<file path="src/rtl/proc_isa_pkg.sv">
// Shared ISA definitions for the 8-bit processor: opcodes, register indices, fetch FSM encoding.
// Used by the fetch unit, the ROM image builder and the datapath.
package proc_isa_pkg;

    localparam logic [3:0] OP_JC   = 4'd0;
    localparam logic [3:0] OP_JMP  = 4'd1;
    localparam logic [3:0] OP_MOV  = 4'd2;
    localparam logic [3:0] OP_MVI  = 4'd3;
    localparam logic [3:0] OP_INC  = 4'd4;
    localparam logic [3:0] OP_ADD  = 4'd5;
    localparam logic [3:0] OP_SUB  = 4'd6;
    localparam logic [3:0] OP_AND  = 4'd7;
    localparam logic [3:0] OP_OR   = 4'd8;
    localparam logic [3:0] OP_SC   = 4'd9;
    localparam logic [3:0] OP_CC   = 4'd10;
    localparam logic [3:0] OP_PUSH = 4'd11;
    localparam logic [3:0] OP_POP  = 4'd12;
    localparam logic [3:0] OP_IN   = 4'd13;
    localparam logic [3:0] OP_OUT  = 4'd14;
    localparam logic [3:0] OP_NOP  = 4'd15;

    localparam logic [1:0] RA = 2'd0;
    localparam logic [1:0] RB = 2'd1;
    localparam logic [1:0] RC = 2'd2;
    localparam logic [1:0] RD = 2'd3;

    localparam logic [1:0] ST_FETCH = 2'd0;
    localparam logic [1:0] ST_ISSUE = 2'd1;
    localparam logic [1:0] ST_WAIT  = 2'd2;

    // Unprogrammed ROM bytes read as all-ones, which is a NOP.
    localparam logic [7:0] IR_RESET = 8'hFF;

    function automatic logic [15:0] opcode_onehot(input logic [3:0] op);
        return 16'h0001 << op;
    endfunction

endpackage

</file>
<file path="src/rtl/isa_decode.sv">
// Combinational opcode decoder: one-hot opcode plus the control-flow flags
// consumed by the next-PC mux.
module isa_decode
    import proc_isa_pkg::*;
(
    input  logic [3:0]  opcode,
    output logic [15:0] op_onehot,
    output logic        is_branch,
    output logic        is_jump
);

    assign op_onehot = opcode_onehot(opcode);
    assign is_branch = (opcode == OP_JC);
    assign is_jump   = (opcode == OP_JMP);

endmodule

</file>
<file path="src/rtl/instr_fetch_unit.sv">
// Instruction fetch unit: PC and IR ownership, FETCH/ISSUE/WAIT sequencing,
// and JMP/JC resolution against the datapath carry and RA.
module instr_fetch_unit
    import proc_isa_pkg::*;
#(
    parameter int unsigned           ADDR_W   = 8,
    parameter logic [ADDR_W-1:0]     RESET_PC = '0
) (
    input  logic              clk,
    input  logic              rst_n,
    output logic [ADDR_W-1:0] rom_addr,
    input  logic [7:0]        rom_data,
    input  logic              carry_in,
    input  logic [3:0]        ra_in,
    input  logic              exec_busy,
    output logic [ADDR_W-1:0] pc,
    output logic              instr_valid,
    output logic [3:0]        opcode,
    output logic [1:0]        rd,
    output logic [1:0]        rs,
    output logic [3:0]        imm,
    output logic [15:0]       op_onehot
);

    logic [1:0]        state_q, state_d;
    logic [7:0]        ir_q, ir_d;
    logic [ADDR_W-1:0] pc_q, pc_d;
    logic [15:0]       dec_onehot;
    logic              is_branch;
    logic              is_jump;
    logic [7:0]        jmp_target;

    isa_decode u_isa_decode (
        .opcode    (ir_q[7:4]),
        .op_onehot (dec_onehot),
        .is_branch (is_branch),
        .is_jump   (is_jump)
    );

    assign jmp_target = {ir_q[3:0], ra_in};

    // The PC commits once in ISSUE, so the following FETCH already uses the resolved target.
    always_comb begin
        state_d = state_q;
        ir_d    = ir_q;
        pc_d    = pc_q;
        case (state_q)
            ST_FETCH: begin
                ir_d    = rom_data;
                state_d = ST_ISSUE;
            end
            ST_ISSUE: begin
                if (is_jump) begin
                    pc_d = ADDR_W'(jmp_target);
                end else if (is_branch && carry_in) begin
                    pc_d = pc_q + ADDR_W'(ir_q[3:0]);
                end else begin
                    pc_d = pc_q + ADDR_W'(1);
                end
                state_d = exec_busy ? ST_WAIT : ST_FETCH;
            end
            ST_WAIT: begin
                if (!exec_busy) begin
                    state_d = ST_FETCH;
                end
            end
            default: state_d = ST_FETCH;
        endcase
    end

    always_ff @(posedge clk or negedge rst_n) begin
        if (!rst_n) begin
            state_q <= ST_FETCH;
            ir_q    <= IR_RESET;
            pc_q    <= RESET_PC;
        end else begin
            state_q <= state_d;
            ir_q    <= ir_d;
            pc_q    <= pc_d;
        end
    end

    assign rom_addr    = pc_q;
    assign pc          = pc_q;
    assign instr_valid = (state_q == ST_ISSUE);
    assign opcode      = ir_q[7:4];
    assign rd          = ir_q[3:2];
    assign rs          = ir_q[1:0];
    assign imm         = ir_q[3:0];
    assign op_onehot   = instr_valid ? dec_onehot : 16'h0000;

endmodule
</file>
<file path="config.mk">
export PLATFORM = ihp-sg13g2
export DESIGN_NAME = instr_fetch_unit
export DESIGN_NICKNAME = d
export VERILOG_FILES = /design/src/rtl/proc_isa_pkg.sv /design/src/rtl/isa_decode.sv /design/src/rtl/instr_fetch_unit.sv
export SDC_FILE = /design/constraint.sdc
export NUM_CORES = 1
export LEC_CHECK = 0
export ABC_CLOCK_PERIOD_IN_PS = 1400
export BUFFER_PORTS_ARGS = -buffer_cell sg13g2_buf_4
export CAP_MARGIN = 40
export CORE_MARGIN = 24
export CORE_UTILIZATION = 44
export DETAILED_ROUTE_END_ITERATION = 12
export HOLD_SLACK_MARGIN = 0.08
export PLACE_DENSITY = 0.73
export REMOVE_ABC_BUFFERS = 1
export SLEW_MARGIN = 10
export SYNTH_ARGS = -nofsm -noshare
export SYNTH_HDL_FRONTEND = slang
export SYNTH_SLANG_ARGS = --single-unit
</file>
<file path="constraint.sdc">
create_clock -name clk -period 1.4 [get_ports clk]
set_clock_uncertainty 0.15 [all_clocks]
set_input_delay 0.21 -clock clk [delete_from_list [all_inputs] [get_ports clk]]
set_output_delay 0.21 -clock clk [all_outputs]
set_load 0.05 [all_outputs]
</file>
# Word level (Yosys, flattened, before mapping)
# Cells that the tools add are included.
[op_classes]
n_addsub = 2
eq_ne = 4
shift = 1
n_mux = 6
n_reduce_logical = 3
[ops]
columns = ["operator", "n"]
rows = [
  ["$mux 16", 1],
  ["$mux 8", 2],
  ["$shl 1x4->16 const A", 1],
  ["$add 8x1->8 const B", 1],
  ["$add 8x4->8", 1],
  ["$pmux 2 s3", 1],
  ["$eq 4x1->1 const B", 1],
  ["$logic_not 4->1", 1],
  ["$mux 2", 2],
  ["$eq 2x1->1 const B", 1],
  ["$eq 2x2->1 const B", 1],
  ["$logic_not 2->1", 1],
  ["$ne 2x2->1 const B", 1],
  ["$logic_and 1x1->1", 1],
]
[word_totals]
ff_bits = 18
in_bits = 16
output_inout_bits = 45
word_cells = 19

# Logic depth before layout (Yosys ltp)
# Gate-level depths: netlist of run 1.
[logic_depth]
ltp_word = 4
ltp_mapped = 8
ltp_nobuf = 6

# Modules after synthesis
# Synthesis of run 1 repeated with hierarchy kept, for this count alone.
[unflattened]
hier_cells = 200
area_unflattened_um2 = 2605.3
[by_module_without_submodules]
columns = ["mod", "n_inst", "cells_per_inst", "area_per_inst_um2", "seq_area_each_um2"]
rows = [
  ["instr_fetch_unit", 1, 176, 2351.3, 881.8],
  ["isa_decode", 1, 24, 254.0, 0.0],
]

# Least setup slack after synthesis of run 1
# OpenSTA, ideal clock, no wires.
[synth_path]
path_type = "reg-to-reg"
start = "register pc_q[0] (netlist: pc[0])"
end = "register pc_q[6] (netlist: pc[6])"
setup_ps = 139
arrival_time_ps = 1291
required_time_ps = 1111
slack_ps = -180
stages_incl_launch_ff = 7
path_buffers = 0
period_less_slack_ps = 1580
path_cell_list = "dfrbpq_1 > nor2b_1 > a221oi_1 > a221oi_1 > a22oi_1 > nand3b_1 > a221oi_1"
[synth_via]
elab_chain_cells = 3
word_cells_on_any_way = 4
classes_between = "2 x add/sub; 2 x mux"
[synth_lines]
columns = ["element", "line_no", "text"]
rows = [
  ["start, declared", "instr_fetch_unit.sv:27", "logic [ADDR_W-1:0] pc_q, pc_d;"],
  ["start signal, assigned", "instr_fetch_unit.sv:79", "pc_q <= pc_d;"],
  ["$add 8x1->8 or $add 8x4->8 (tied branches)", "instr_fetch_unit.sv:58, instr_fetch_unit.sv:56", ""],
  ["$mux 8 *", "instr_fetch_unit.sv:55", "end else if (is_branch && carry_in) begin"],
  ["$mux 8 *", "instr_fetch_unit.sv:53", "if (is_jump) begin"],
]
# Mark *: on every way between the ends. The rest lies on a longest branch, timed or not.
# A chain may end at the register's enable or synchronous reset.

# Worst setup path after layout of run 1
[layout_path]
start = "register ir_q[0]"
end = "register pc_q[4] (netlist: pc[4])"
[layout_via]
elab_chain_cells = 3
[layout_lines]
columns = ["element", "line_no", "text"]
rows = [
  ["start, declared", "instr_fetch_unit.sv:26", "logic [7:0] ir_q, ir_d;"],
  ["start signal, assigned", "instr_fetch_unit.sv:78", "ir_q <= ir_d;"],
  ["$add 8x4->8", "instr_fetch_unit.sv:56", "pc_d = pc_q + ADDR_W'(ir_q[3:0]);"],
  ["$mux 8", "instr_fetch_unit.sv:55", ""],
  ["$mux 8 *", "instr_fetch_unit.sv:53", ""],
]
# Marked as above.

==> results.sh, run 1 <==
export IMPL_cts_root_buffer="sg13g2_buf_4"
export IMPL_power_sequential_fraction_pct=28.2
export IMPL_dr_first_iter_drc_count=121
export IMPL_r2r_startpoint="ir_q[0]"
export IMPL_max_stage_delay_ps=200
export IMPL_cts_inserted_buffers=5
export IMPL_reg2reg_depth=8
export IMPL_clkSinkCount=18
export IMPL_total_number_of_vias=1652
export IMPL_synth_sequential_area_ratio_pct=39.17
export IMPL_cell_by_cell_trace_of_the_critical_path="nand4_1 -> o21ai_1 -> a221oi_1 -> a22oi_1 -> buf_2 -> buf_1 -> o21ai_1 -> a22oi_1"
export IMPL_drive_gt1_share_pct=37.86
export IMPL_ys_warnings_count=1
export IMPL_drv_fanout=0
export IMPL_grt_pass1_wl_um=10400
export IMPL_worstHoldPathType="in2reg"
export IMPL_primary_flip_flop_cell_chosen_by_synthesis_mapping="sg13g2_dfrbpq_1"
export IMPL_fin_total_pwr_w=0.004210
export IMPL_cp_data_arrival_time_ps=1380
export IMPL_combinationalPowerShare_pct=65.6
export IMPL_post_route_drc_count=0
export IMPL_maxSlewViolCount=0
export IMPL_report_final_setup_viol=5
export IMPL_slew_headroom_pct=90.25
export IMPL_dr_wl_metal4_um=379
export IMPL_number_of_antenna_violations_at_the_first_check_in_global_routing=0
export IMPL_irDropWorstVdd_v=0.008896
export IMPL_io_pin_count=61
export IMPL_critPathKind="reg2reg"
export IMPL_layout_filler_cells=219
export IMPL_r2r_end="pc[4]"
export IMPL_internal_power_w=0.002240
export IMPL_tapCellCount=0
export IMPL_netlist_instances=173
export IMPL_cts_tree="built"
export IMPL_stdcell_area_um2=3785
export IMPL_num_rows=18
export IMPL_status="finished, violations left"
export IMPL_avgRoutedWirePerCell_um=26.18
export IMPL_ff2ff_setup_slack_ps=-70
export IMPL_yosys_top_cells_count="sg13g2_nor2_1 (28), sg13g2_dfrbpq_1 (18), sg13g2_buf_1 (17)"
export IMPL_power_static_leakage_nw=103.8
export IMPL_startpoint="ir_q[0]"
export IMPL_die_area_um2=14290
export IMPL_yosys_top_cells_area="sg13g2_dfrbpq_1 (39%), sg13g2_nor2_1 (9.0%), sg13g2_buf_1 (5.5%)"
export IMPL_post_synth_num_cell_types=24
export IMPL_clock_power_share_pct=6.2
export IMPL_cpMaxStageDelayCell="sg13g2_dfrbpq_2"
export IMPL_timing_critical_path_depth=8
export IMPL_gp_routability_congestion=0.5534
export IMPL_area_growth_syn_to_layout_pct=68.09
export IMPL_timing_critical_path_to_type="flop"
export IMPL_critPathTopFamily="compound AO/OA/AOI/OAI gates"
export IMPL_timing_critical_path_from_type="flop"
export IMPL_setup_repair_after_global_routing_missed_its_margin="true"
export IMPL_timing_hold_violations_final=0
export IMPL_dieHeight_um=119.5
export IMPL_synthDominantAreaCellType="sg13g2_dfrbpq_1"
export IMPL_number_of_global_route_vias_before_repair=1545
export IMPL_first_pass_iters=4
export IMPL_fp_coreArea_um2=4866
export IMPL_violations="setup timing"
export IMPL_yosys_register_bits=18
export IMPL_clock_latency_ps=190
export IMPL_htree_levels=2
export IMPL_dpl_hpwl_um=5370
export IMPL_switching_share_pct=46.78
export IMPL_initial_cell_density_of_the_core_pct=46.27
export IMPL_period_share_pct=105.1
export IMPL_synthMostInstantiatedCell="sg13g2_nor2_1"
export IMPL_final_critical_path_setup_slack_ps=-71.46
export IMPL_detailed_place_area_um2=3179
export IMPL_port_buf_inserts=60
export IMPL_syn_mean_instance_area_um2=13.02
export IMPL_metal2_length_um=4153
export IMPL_groute_usage_overall_pct=6.679
export IMPL_required_ps=1310
export IMPL_syn_cell_area_um2=2252
export IMPL_hold_ws_ps=104.9
export IMPL_max_clock_freq_mhz=679.6
export IMPL_cts_max_path_buffers=2
export IMPL_top_layer_used="Metal4"
export IMPL_p_per_area_nw_per_um2=1112
export IMPL_period_minus_slack_ps=1471
export IMPL_antenna_cells=0
export IMPL_cap_violations=0
export IMPL_routed_wl_um=7329
export IMPL_die_width_um=119.5
export IMPL_path_buf_inv=2
export IMPL_crit_fanout=4
export IMPL_synth_top_cell_area_share_pct=39.17
export IMPL_metal3_wirelength_um=2796
export IMPL_drt_antenna_violating_nets=0
export IMPL_via_per_inst=5.900
export IMPL_max_slew_worst_pin_slew_ps=244.4
export IMPL_grt_start_max_net_pins=9
export IMPL_overflow=0
export IMPL_switching_power_w=0.001969
export IMPL_cts_reportedPaths_clkPinSlew_ps=40
export IMPL_num_nets_final=296
export IMPL_crit_end="pc[4]"
==> worst register-to-register path, stage by stage, from the launching register on <==
cell             delay [ps]
sg13g2_dfrbpq_2         200
sg13g2_nand4_1          170
sg13g2_o21ai_1          170
sg13g2_a221oi_1         150
sg13g2_a22oi_1          140
sg13g2_buf_2            120
sg13g2_buf_1             80
sg13g2_o21ai_1           70
sg13g2_a22oi_1           80
==> layer usage <==
layer	GRT usage [%]	vias up
Metal5	0	-
Metal4	0	0
Metal3	9.498	67
Metal2	18.31	774
Metal1	-	811
==> layout make-up <==
cell class / count / area, um2 / area share, %
Clock buffer: 5 / 72.58 / 1.918
Clock inverter: 2 / 10.89 / 0.2876
Sequential cell: 18 / 896.3 / 23.68
Multi-Input combinational cell: 122 / 1183 / 31.26
Timing Repair Buffer: 120 / 1542 / 40.75
Inverter: 13 / 79.83 / 2.109
==> stage by stage <==
| stage | setup slack (ps) | utilization (%) | std cells | setup TNS, ps |
|---|---|---|---|---|
| 2_1_floorplan | -481.0 | - | 153 | -5885 |
| 3_3_place_gp | -10.98 | 65.32 | 245 | -19.47 |
| 3_5_place_dp | -116.5 | 65.32 | 245 | -380.8 |
| 4_1_cts | -6.737 | 72.67 | 271 | -6.737 |
| 5_1_grt | -137.2 | 77.78 | 280 | -832.8 |
| 6_report | -71.46 | 77.78 | 280 | -279.3 |
==> flip-flops by register name, indices dropped and copies added (netlist names) <==
name and count:
ir_q 8, pc 8, state_q 2
==> what timing repair did <==
| item | CTS | global route |
|---|---|---|
| resized for setup | 11 | 32 |
| setup buffers | 9 | 9 |
| hold buffers | 10 | 0 |
| pin swaps | 9 | 11 |
| hold endpoints to repair | 11 | 0 |
| endpoints found under the setup margin | 18 | 22 |
==> cell families (layout without fill, tap and decap cells) <==
kind of cell,count (synthesis),count (layout),synth area share [%]
flip-flops,18,18,39.17
AND/OR/NAND/NOR,82,82,31.27
AO/OA/AOI/OAI,39,39,17.80
buffers and inverters,33,140,11.12
XOR/XNOR,1,1,0.6447
==> how the worst min path moves through the flow <==
stage	start	end	slack, ps	cells past startpoint
2_1_floorplan	rom_data[6]	ir_q[6]	130	1
6_report	ra_in[3]	pc[3]	100	3
5_1_grt	ra_in[0]	pc[0]	100	3
3_5_place_dp	state_q[1]	state_q[0]	130	1
3_3_place_gp	state_q[1]	state_q[0]	120	1
4_1_cts	ra_in[3]	pc[3]	100	3
==> power by group through the flow <==
stage | clock [W] | sequential (W) | combinational [W]
2_1_floorplan | 0 | 0.00150 | 0.00109
3_3_place_gp | 0 | 0.00116 | 0.00235
3_5_place_dp | 0 | 0.00117 | 0.00239
4_1_cts | 0.000267 | 0.00117 | 0.00251
5_1_grt | 0.000290 | 0.00121 | 0.00295
6_report | 0.000262 | 0.00119 | 0.00276
==> cell usage in the layout, fill, tap and decap left out, types with 4 or more instances in the layout <==
| master | synthesis | routed |
|---|---|---|
| sg13g2_a21oi_1 | 13 | 13 |
| sg13g2_a221oi_1 | 5 | 5 |
| sg13g2_a22oi_1 | 7 | 7 |
| sg13g2_and2_1 | 4 | 4 |
| sg13g2_buf_1 | 17 | 35 |
| sg13g2_buf_2 | 1 | 10 |
| sg13g2_buf_4 | 0 | 60 |
| sg13g2_buf_8 | 2 | 10 |
| sg13g2_dfrbpq_1 | 18 | 10 |
| sg13g2_dfrbpq_2 | 0 | 8 |
| sg13g2_dlygate4sd3_1 | 0 | 10 |
| sg13g2_inv_1 | 13 | 12 |
| sg13g2_nand2_1 | 10 | 8 |
| sg13g2_nand2b_1 | 5 | 4 |
| sg13g2_nand3_1 | 12 | 12 |
| sg13g2_nor2_1 | 28 | 23 |
| sg13g2_nor2_2 | 0 | 5 |
| sg13g2_nor3_1 | 8 | 4 |
| sg13g2_nor3_2 | 0 | 4 |
| sg13g2_o21ai_1 | 12 | 12 |
No activity file was read; power rests on OpenSTA's default activity.
==> inputs of run 2 (changes only) <==
--- a/config.mk
+++ b/config.mk
@@ -6,7 +6,7 @@
 export NUM_CORES = 1
 export LEC_CHECK = 0
 export ABC_CLOCK_PERIOD_IN_PS = 1400
-export BUFFER_PORTS_ARGS = -buffer_cell sg13g2_buf_4
+export BUFFER_PORTS_ARGS = -buffer_cell sg13g2_buf_2
 export CAP_MARGIN = 40
 export CORE_MARGIN = 24
 export CORE_UTILIZATION = 44
==> run 2 against run 1 <==
Against the previous run:
- the flow still finishes with violations (setup timing)
- final area shrank 4.0%
- global-route usage increased by 0.35 points
- flip-flop and latch count unchanged
- critical endpoint unchanged
- highest routed layer unchanged
==> results.sh, run 2 (synthesized netlist as in run 1, its figures left out) <==
export IMPL_num_nets_final=303
export IMPL_timing_critical_path_from_type="flop"
export IMPL_clkSinkCount=18
export IMPL_stdcell_area_um2=3632
export IMPL_cap_violations=0
export IMPL_dieHeight_um=119.5
export IMPL_status="finished, violations left"
export IMPL_maxSlewViolCount=0
export IMPL_io_pin_count=61
export IMPL_period_share_pct=108.2
export IMPL_cts_root_buffer="sg13g2_buf_4"
export IMPL_critPathKind="reg2reg"
export IMPL_htree_levels=2
export IMPL_port_buf_inserts=60
export IMPL_metal3_wirelength_um=2975
export IMPL_cts_inserted_buffers=5
export IMPL_detailed_place_area_um2=2847
export IMPL_groute_usage_overall_pct=7.026
export IMPL_die_width_um=119.5
export IMPL_metal2_length_um=4210
export IMPL_via_per_inst=6.028
export IMPL_timing_hold_violations_final=0
export IMPL_crit_fanout=6
export IMPL_antenna_cells=0
export IMPL_die_area_um2=14290
export IMPL_cts_max_path_buffers=2
export IMPL_worstHoldPathType="in2reg"
export IMPL_dpl_hpwl_um=5332
export IMPL_setup_repair_after_global_routing_missed_its_margin="true"
export IMPL_max_slew_worst_pin_slew_ps=210.6
export IMPL_drt_antenna_violating_nets=0
export IMPL_cp_data_arrival_time_ps=1440
export IMPL_drv_fanout=0
export IMPL_final_cells=287
export IMPL_layout_cells_most_common_list="sg13g2_buf_2 (60), sg13g2_buf_1 (39), sg13g2_nor2_1 (19)"
export IMPL_cts_tree="built"
export IMPL_dp_cells=244
export IMPL_timing_critical_path_to_type="flop"
export IMPL_initial_cell_density_of_the_core_pct=46.27
export IMPL_avgRoutedWirePerCell_um=27.90
export IMPL_period_minus_slack_ps=1515
export IMPL_max_clock_freq_mhz=659.9
export IMPL_num_rows=18
export IMPL_violations="setup timing"
export IMPL_first_pass_iters=4
export IMPL_mostFrequentLayoutCell="sg13g2_buf_2"
export IMPL_post_route_drc_count=0
export IMPL_overflow=0
export IMPL_tapCellCount=0
export IMPL_drive_gt1_share_pct=39.37
export IMPL_cts_reportedPaths_clkPinSlew_ps=50
export IMPL_clock_latency_ps=190
export IMPL_required_ps=1320
export IMPL_grt_pass1_wl_um=10880
export IMPL_fin_total_pwr_w=0.004157
export IMPL_final_critical_path_setup_slack_ps=-115.3
export IMPL_dr_wl_metal4_um=821
export IMPL_report_final_setup_viol=10
export IMPL_gp_routability_congestion=0.5539
export IMPL_p_per_area_nw_per_um2=1144
export IMPL_grt_start_max_net_pins=9
export IMPL_total_number_of_vias=1730
export IMPL_fp_coreArea_um2=4866
export IMPL_dr_first_iter_drc_count=159
export IMPL_slew_headroom_pct=91.60
export IMPL_irDropWorstVdd_v=0.02121
export IMPL_routed_wl_um=8007
export IMPL_number_of_global_route_vias_before_repair=1600
export IMPL_area_growth_syn_to_layout_pct=61.32
export IMPL_number_of_antenna_violations_at_the_first_check_in_global_routing=0
export IMPL_power_static_leakage_nw=114.4
## run 2: cell types whose count changed in the layout (fill, tap and decap cells not counted), sizes merged
cell and change:
buf +7
## run 2: area by class of cell
class / instances / area [um2]
multi-input cells: 122 / 1208
fillers: 197 / 1234
flip-flops and latches: 18 / 892.7
inverters: 13 / 78.02
repair buffers: 127 / 1370
clock buffers: 5 / 72.58
clock inverters: 2 / 10.89
## run 2: worst paths after layout
| check | startpoint | slack [ps] | end | cells after the start |
|---|---|---|---|---|
| worst max-delay path | ir_q[5] | -120 | pc[4] | 9 |
| worst min-delay path | ra_in[1] | 100 | pc[1] | 3 |
| worst max register to register | ir_q[5] | -120 | pc[4] | 9 |
| worst min register to register | state_q[1] | 140 | state_q[0] | 1 |
| max in group asynchronous | rst_n | 380 | pc[3] | 3 |
| min in group asynchronous | rst_n | 440 | ir_q[0] | 2 |
## run 2: stage by stage
stage | hold slack, ps | TNS (ps) | worst slack [ps] | utilization, %
6_report | 103.6 | -577.1 | -115.3 | 74.65
5_1_grt | 111.6 | -1593 | -189.7 | 74.65
4_1_cts | 81.19 | -49.24 | -26.72 | 67.67
3_5_place_dp | 145.7 | -463.0 | -134.3 | 58.50
3_3_place_gp | 135.6 | 0 | 1.872 | 58.50
2_1_floorplan | 132.3 | -5885 | -481.0 | -
## run 2: per-layer routing
metal | vias up | global-route usage, % | share of wire [%]
Metal5 | - | 0 | 0
Metal2 | 805 | 19.44 | 53
Metal4 | 0 | 0.6669 | 10
Metal3 | 99 | 9.347 | 37
Metal1 | 826 | - | -
## run 2: where the power goes
part	switching [W]	total [W]	internal (W)
registers	0.000163	0.00119	0.00103
clock network	0.000124	0.000260	0.000135
logic	0.00175	0.00270	0.000957
total	0.00203	0.00416	0.00212
## run 2: timing repair
item	CTS	global route
setup buffers	18	9
resized for setup	19	49
setup endpoints to repair	17	24
pin swaps	13	13
hold endpoints to repair	9	2
hold buffers	9	1
## run 2: critical path, cell delays in order (launching register included)
cell	delay, ps
sg13g2_dfrbpq_1	220
sg13g2_nand4_1	160
sg13g2_o21ai_1	190
sg13g2_buf_1	110
sg13g2_nand3b_1	90
sg13g2_a22oi_1	110
sg13g2_buf_2	130
sg13g2_buf_1	90
sg13g2_o21ai_1	70
sg13g2_a22oi_1	80
